===== config.mk =====
export PLATFORM = ihp-sg13g2
export DESIGN_NAME = relm_adc_seq
export DESIGN_NICKNAME = d
export VERILOG_FILES = /design/src/rtl/relm_adc_seq.sv
export SDC_FILE = /design/constraint.sdc
export NUM_CORES = 1
export LEC_CHECK = 0
export BUFFER_PORTS_ARGS = -buffer_cell sg13g2_buf_2
export CORE_MARGIN = 18
export CORE_UTILIZATION = 45
export CTS_BUF_LIST = sg13g2_buf_16
export CTS_CLUSTER_DIAMETER = 100
export CTS_CLUSTER_SIZE = 5
export DETAILED_ROUTE_END_ITERATION = 8
export GPL_ROUTABILITY_DRIVEN = 1
export PLACE_DENSITY = 0.76
export SETUP_SLACK_MARGIN = 0.02
export SKIP_LAST_GASP = 1
export SYNTH_ARGS = -nofsm -noshare
export SYNTH_HDL_FRONTEND = slang
export SYNTH_SLANG_ARGS = --single-unit
export TNS_END_PERCENT = 10

===== constraint.sdc =====
create_clock -name clk -period 1.45 [get_ports clk]
set_clock_uncertainty 0.2 [all_clocks]
set_input_delay 0.435 -clock clk [delete_from_list [all_inputs] [get_ports clk]]
set_output_delay 0.435 -clock clk [all_outputs]
set_load 0.005 [all_outputs]

===== src/rtl/relm_adc_seq.sv =====
// rtl/relm_adc_seq.sv - relm push/pop sequencer for an 8-channel 12-bit serial ADC
//
// One request on the push port runs a two-frame SPI transaction against an
// ADC128S022-class converter. Frame 1 loads the channel address into the
// ADC's mux. Frame 2 returns that channel's sample. The tagged sample is then
// held in a single-entry result register until it is popped.
//
// Ports:
//   clk, rst       system clock, synchronous active-high reset
//   cmd_d          push port: [WD] strobe, [2:0] channel
//   cmd_retry      1 = push not accepted this cycle
//   res_d          pop port request: [WD] strobe
//   res_q          pop data: [WD] retry, [14:12] channel, [11:0] sample
//   adc_cs_n_out   ADC chip select, active low
//   adc_saddr_out  ADC address line (DIN)
//   adc_sdat_in    ADC data line (DOUT), asynchronous to clk
//   adc_sclk_out   ADC serial clock, idles high
module relm_adc_seq #(
  parameter int WD  = 32,
  parameter int DIV = 8
) (
  input  logic        clk,
  input  logic        rst,
  input  logic [WD:0] cmd_d,
  output logic        cmd_retry,
  input  logic [WD:0] res_d,
  output logic [WD:0] res_q,
  output logic        adc_cs_n_out,
  output logic        adc_saddr_out,
  input  logic        adc_sdat_in,
  output logic        adc_sclk_out
);

  typedef enum logic [2:0] {
    S_IDLE  = 3'd0,
    S_SETUP = 3'd1,
    S_LOW   = 3'd2,
    S_HIGH  = 3'd3,
    S_HOLD  = 3'd4,
    S_GAP   = 3'd5
  } state_t;

  localparam logic [7:0] DIV_LAST = 8'(DIV - 1);
  localparam logic [4:0] BIT_LAST = 5'd31;
  // Frame 2, frame bit 4: first bit carrying sample data (DB11).
  localparam logic [4:0] BIT_CAP0 = 5'd20;

  state_t      r_state, w_state_nxt;
  logic [7:0]  r_div_cnt, w_div_nxt;
  logic [4:0]  r_bit, w_bit_nxt;
  logic [2:0]  r_ch;
  logic [11:0] r_sample;
  logic [1:0]  r_sync;
  logic        r_valid;
  logic        r_cs_n, r_sclk, r_saddr;
  logic [WD:0] r_res_q;

  logic       w_div_last, w_accept, w_capture, w_done, w_pop;
  logic       w_cs_n_nxt, w_sclk_nxt, w_saddr_nxt;
  logic [3:0] w_k_nxt;
  logic       w_unused;

  assign w_unused   = ^{cmd_d[WD-1:3], res_d[WD-1:0]};
  assign cmd_retry  = (r_state != S_IDLE) || r_valid;
  assign w_div_last = (r_div_cnt == DIV_LAST);
  // res_q trails r_valid by one cycle. A pop counts only once the data is
  // actually visible on res_q, so a pop can never discard an unseen result.
  assign w_pop      = res_d[WD] && r_valid && !r_res_q[WD];

  assign res_q         = r_res_q;
  assign adc_cs_n_out  = r_cs_n;
  assign adc_sclk_out  = r_sclk;
  assign adc_saddr_out = r_saddr;

  always_comb begin
    w_state_nxt = r_state;
    w_div_nxt   = 8'd0;
    w_bit_nxt   = r_bit;
    w_accept    = 1'b0;
    w_capture   = 1'b0;
    w_done      = 1'b0;

    if (r_state != S_IDLE) begin
      w_div_nxt = w_div_last ? 8'd0 : r_div_cnt + 8'd1;
    end

    case (r_state)
      S_IDLE: begin
        if (cmd_d[WD] && !r_valid) begin
          w_accept    = 1'b1;
          w_state_nxt = S_SETUP;
          w_bit_nxt   = 5'd0;
        end
      end
      S_SETUP: if (w_div_last) w_state_nxt = S_LOW;
      S_LOW:   if (w_div_last) w_state_nxt = S_HIGH;
      S_HIGH: begin
        if (w_div_last) begin
          w_capture = (r_bit >= BIT_CAP0);
          if (r_bit == BIT_LAST) begin
            w_state_nxt = S_HOLD;
            w_bit_nxt   = 5'd0;
          end else begin
            w_state_nxt = S_LOW;
            w_bit_nxt   = r_bit + 5'd1;
          end
        end
      end
      S_HOLD:  if (w_div_last) w_state_nxt = S_GAP;
      S_GAP: begin
        if (w_div_last) begin
          w_state_nxt = S_IDLE;
          w_done      = 1'b1;
        end
      end
      default: w_state_nxt = S_IDLE;
    endcase

    // Pins are registered from the next state so they switch on the same
    // edge as the state. The address bit therefore appears with the falling
    // SCLK and holds through the rising edge where the ADC samples it.
    w_k_nxt     = w_bit_nxt[3:0];
    w_cs_n_nxt  = (w_state_nxt == S_IDLE) || (w_state_nxt == S_GAP);
    w_sclk_nxt  = (w_state_nxt != S_LOW);
    w_saddr_nxt = 1'b0;
    if ((w_state_nxt == S_LOW) || (w_state_nxt == S_HIGH)) begin
      case (w_k_nxt)
        4'd2:    w_saddr_nxt = r_ch[2];
        4'd3:    w_saddr_nxt = r_ch[1];
        4'd4:    w_saddr_nxt = r_ch[0];
        default: w_saddr_nxt = 1'b0;
      endcase
    end
  end

  always_ff @(posedge clk) begin
    if (rst) begin
      r_state   <= S_IDLE;
      r_div_cnt <= 8'd0;
      r_bit     <= 5'd0;
      r_ch      <= 3'd0;
      r_sample  <= 12'd0;
      r_sync    <= 2'd0;
      r_valid   <= 1'b0;
      r_cs_n    <= 1'b1;
      r_sclk    <= 1'b1;
      r_saddr   <= 1'b0;
      r_res_q   <= {1'b1, {WD{1'b0}}};
    end else begin
      r_state   <= w_state_nxt;
      r_div_cnt <= w_div_nxt;
      r_bit     <= w_bit_nxt;
      r_sync    <= {r_sync[0], adc_sdat_in};
      r_cs_n    <= w_cs_n_nxt;
      r_sclk    <= w_sclk_nxt;
      r_saddr   <= w_saddr_nxt;
      if (w_accept) r_ch <= cmd_d[2:0];
      if (w_capture) r_sample <= {r_sample[10:0], r_sync[1]};
      if (w_done) begin
        r_valid <= 1'b1;
      end else if (w_pop) begin
        r_valid <= 1'b0;
      end
      r_res_q <= r_valid ? {1'b0, {(WD-15){1'b0}}, r_ch, r_sample}
                         : {1'b1, {WD{1'b0}}};
    end
  end

endmodule

==> flow_summary.ini <==
[logic_synthesis]
avgSynthCellArea_sq_um = 18.0
synth-main-ff-cell = dfrbpq_1
ys_seq_elements = 53
ys_top_cells_by_count = dfrbpq_1, nand2_1, a21oi_1, buf_1, and2_1
yosysTopAreaCellShare = 0.588
synth.cell_area_sq_um = 4420
synth_cell_types = 37
yosys_warnings = 1
syn_inst = 246
yosysMostFrequentCell = dfrbpq_1
seq_area_frac_synth = 0.588
yosysTopAreaCell = dfrbpq_1
synth.area.top_cells = dfrbpq_1, nand2_1, a21oi_1

[die]
taps = 0
die_h_um = 135
rows = 25
core_sq_um = 9300
io_pins = 106
dieArea_sq_um = 18200
die_w_um = 135
start_util = 0.475

[setup_path]
timing.critical_path.mode_cell = buf_2
crit_buf_inv = 2
crit_chain = buf_2 -> and3_1 -> nand4_1 -> buf_2 -> a21o_1 -> or4_1 -> o21ai_1
cpPeakStageDelay_ns = 0.21
arrival_ns = 1.22
critPathKind = reg -> reg
worstPathRequired_ns = 1.27
crit_fanout = 3
critPathTopFamily = simple AND/OR/NAND/NOR gates
critPathCaptureType = register
crit_path_start_kind = register
cpMaxStageDelayCell = or4_1

[sta]
worst_slack_ns = 0.0522
finalCritPeriodShare = 0.964
maxClockFrequency_mhz = 715
slew-limit-headroom = 0.882
drv_fanout = 0
hold_viol_final = 0
finalMaxSlewViolations = 0
layout_min_cycle_time_ns = 1.40
tightestPinTransition_ns = 0.295
rsz0062_at_grt = yes
setup_viol = 0
setup_tns_ns = 0

[global_route]
grt_overflow = 0
grt_pass1_wl_um = 11000
track_usage = 0.0551
grt_max_degree = 9
first_global_vias = 1875
antenna_found_initial = 0

[clock_network]
cts.sinks = 53
tritoncts = done
htreeDepth = 3
ctsHoldBuffers = 0
clock_latency_ns = 0.16
cts.path.max_buffers = 2
cts_inserted_buffers = 9
cts.reportedPaths.clkPinSlew_ns = 0.02
root_buffer = buf_16

[placement]
gp_congestion = 0.522
portBuffers = 27
dp.final_hpwl_um = 5370
post-place-ws_ns = -0.0340

[power]
p_comb_frac = 0.025
switching_share = 0.139
p_int_mw = 2.93
powerDensity_nw_per_um2 = 588
clockPowerShare = 0.388
power.total_mw = 3.40
power.switching_mw = 0.474
p_leak_nw = 252
vdd_drop_max_mv = 5.86
seq_power_share = 0.586

[drt]
num_vias = 1833
drt-wirelength-per-cell_um = 18.7
drt_pass1_iterations = 4
drcViolationCount = 0
drt_iter0_markers = 94
drt-total-wl_um = 7010
ant_nets = 0
post_drt_via_cell_ratio = 4.90

[final_layout]
final_layout_size_suffix_gt1_frac = 0.171
area_growth_pct = 31.0
fin_util = 0.622
num_antenna_cells = 0
final_nets = 442

[status]
status = finished clean

[worst_hold_path]
min_path_type = reg -> reg

[run]
cap_violations = 0
==> path summary, 6_finish.rpt <==
check	start	endpoint	slack [ns]	cells past startpoint
worst max register to register	r_div_cnt[1]$_SDFF_PP0_	adc_saddr_out$_SDFF_PP0_	0.05	7
worst max-delay path	r_div_cnt[1]$_SDFF_PP0_	adc_saddr_out$_SDFF_PP0_	0.05	7
worst min-delay path	r_sync[0]$_SDFF_PP0_	r_sync[1]$_SDFF_PP0_	0.06	1
worst min register to register	r_sync[0]$_SDFF_PP0_	r_sync[1]$_SDFF_PP0_	0.06	1
==> layout by cell type, fill, tap and decap left out, types with 3 or more instances in the layout <==
cell,instances
nor3_1,5
xnor2_1,4
or2_1,5
nor2_1,14
xor2_1,5
buf_16,9
inv_1,10
and4_1,4
tielo,17
nand4_1,6
buf_2,36
nand3_1,5
buf_8,3
nand2_1,38
nor2b_1,5
dfrbpq_1,52
and2_1,17
a21o_1,3
a21oi_1,19
tiehi,53
buf_1,34
==> state kept, by name, summed over array words and instances (netlist names) <==
| name | count |
|---|---|
| adc_saddr_out | 1 |
| r_sync | 2 |
| r_valid | 1 |
| r_state | 3 |
| r_sample | 12 |
| adc_cs_n_out | 1 |
| r_ch | 3 |
| adc_sclk_out | 1 |
| res_q | 16 |
| r_div_cnt | 8 |
| r_bit | 5 |
==> per-layer routing <==
layer	track usage	wire, um	vias to the layer above
Metal1	-	-	1032
Metal2	0.136	3700	779
Metal3	0.0884	3210	22
Metal4	0.00104	99	0
Metal5	0	0	-
==> logic make-up (layout without fill, tap and decap cells) <==
logic type	after synthesis	count (layout)	synth area share
multiplexers	2	2	0.00862
other	2	70	0.00329
flip-flops	53	53	0.588
AND/OR/NAND/NOR	119	119	0.245
XOR/XNOR	9	9	0.0296
AO/OA/AOI/OAI	27	27	0.0608
buffers and inverters	34	94	0.0649
==> power groups by stage <==
| stage | sequential, mW | clock, mW | combinational [mW] |
|---|---|---|---|
| 2_1_floorplan | 2.01 | 0 | 0.0576 |
| 3_3_place_gp | 2.01 | 0 | 0.0753 |
| 3_5_place_dp | 2.01 | 0 | 0.0766 |
| 4_1_cts | 1.99 | 1.34 | 0.0773 |
| 5_1_grt | 1.99 | 1.40 | 0.0981 |
| 6_report | 1.99 | 1.32 | 0.0863 |
==> through the flow <==
step	cell area (sq um)	hold slack, ns	cells
2_1_floorplan	4910	0.0462	314
3_3_place_gp	5200	0.0495	351
3_5_place_dp	5200	0.0577	351
4_1_cts	5700	0.0619	372
5_1_grt	5790	0.0720	374
6_report	5790	0.0633	374
==> final cells by class <==
| cell class | count | area, sq um |
|---|---|---|
| Inverter | 7 | 38.1 |
| Clock buffer | 9 | 408 |
| Sequential cell | 53 | 2600 |
| Multi-Input combinational cell | 157 | 1540 |
| Fill cell | 482 | 3510 |
| Tie cell | 70 | 508 |
| Clock inverter | 3 | 16.3 |
| Timing Repair Buffer | 75 | 673 |
==> repair_timing <==
item,CTS,global route
setup endpoints to repair,1,21
setup buffers,9,3
pin swaps,4,9
gates resized for setup,2,14
(Power assumes the default switching activity.)
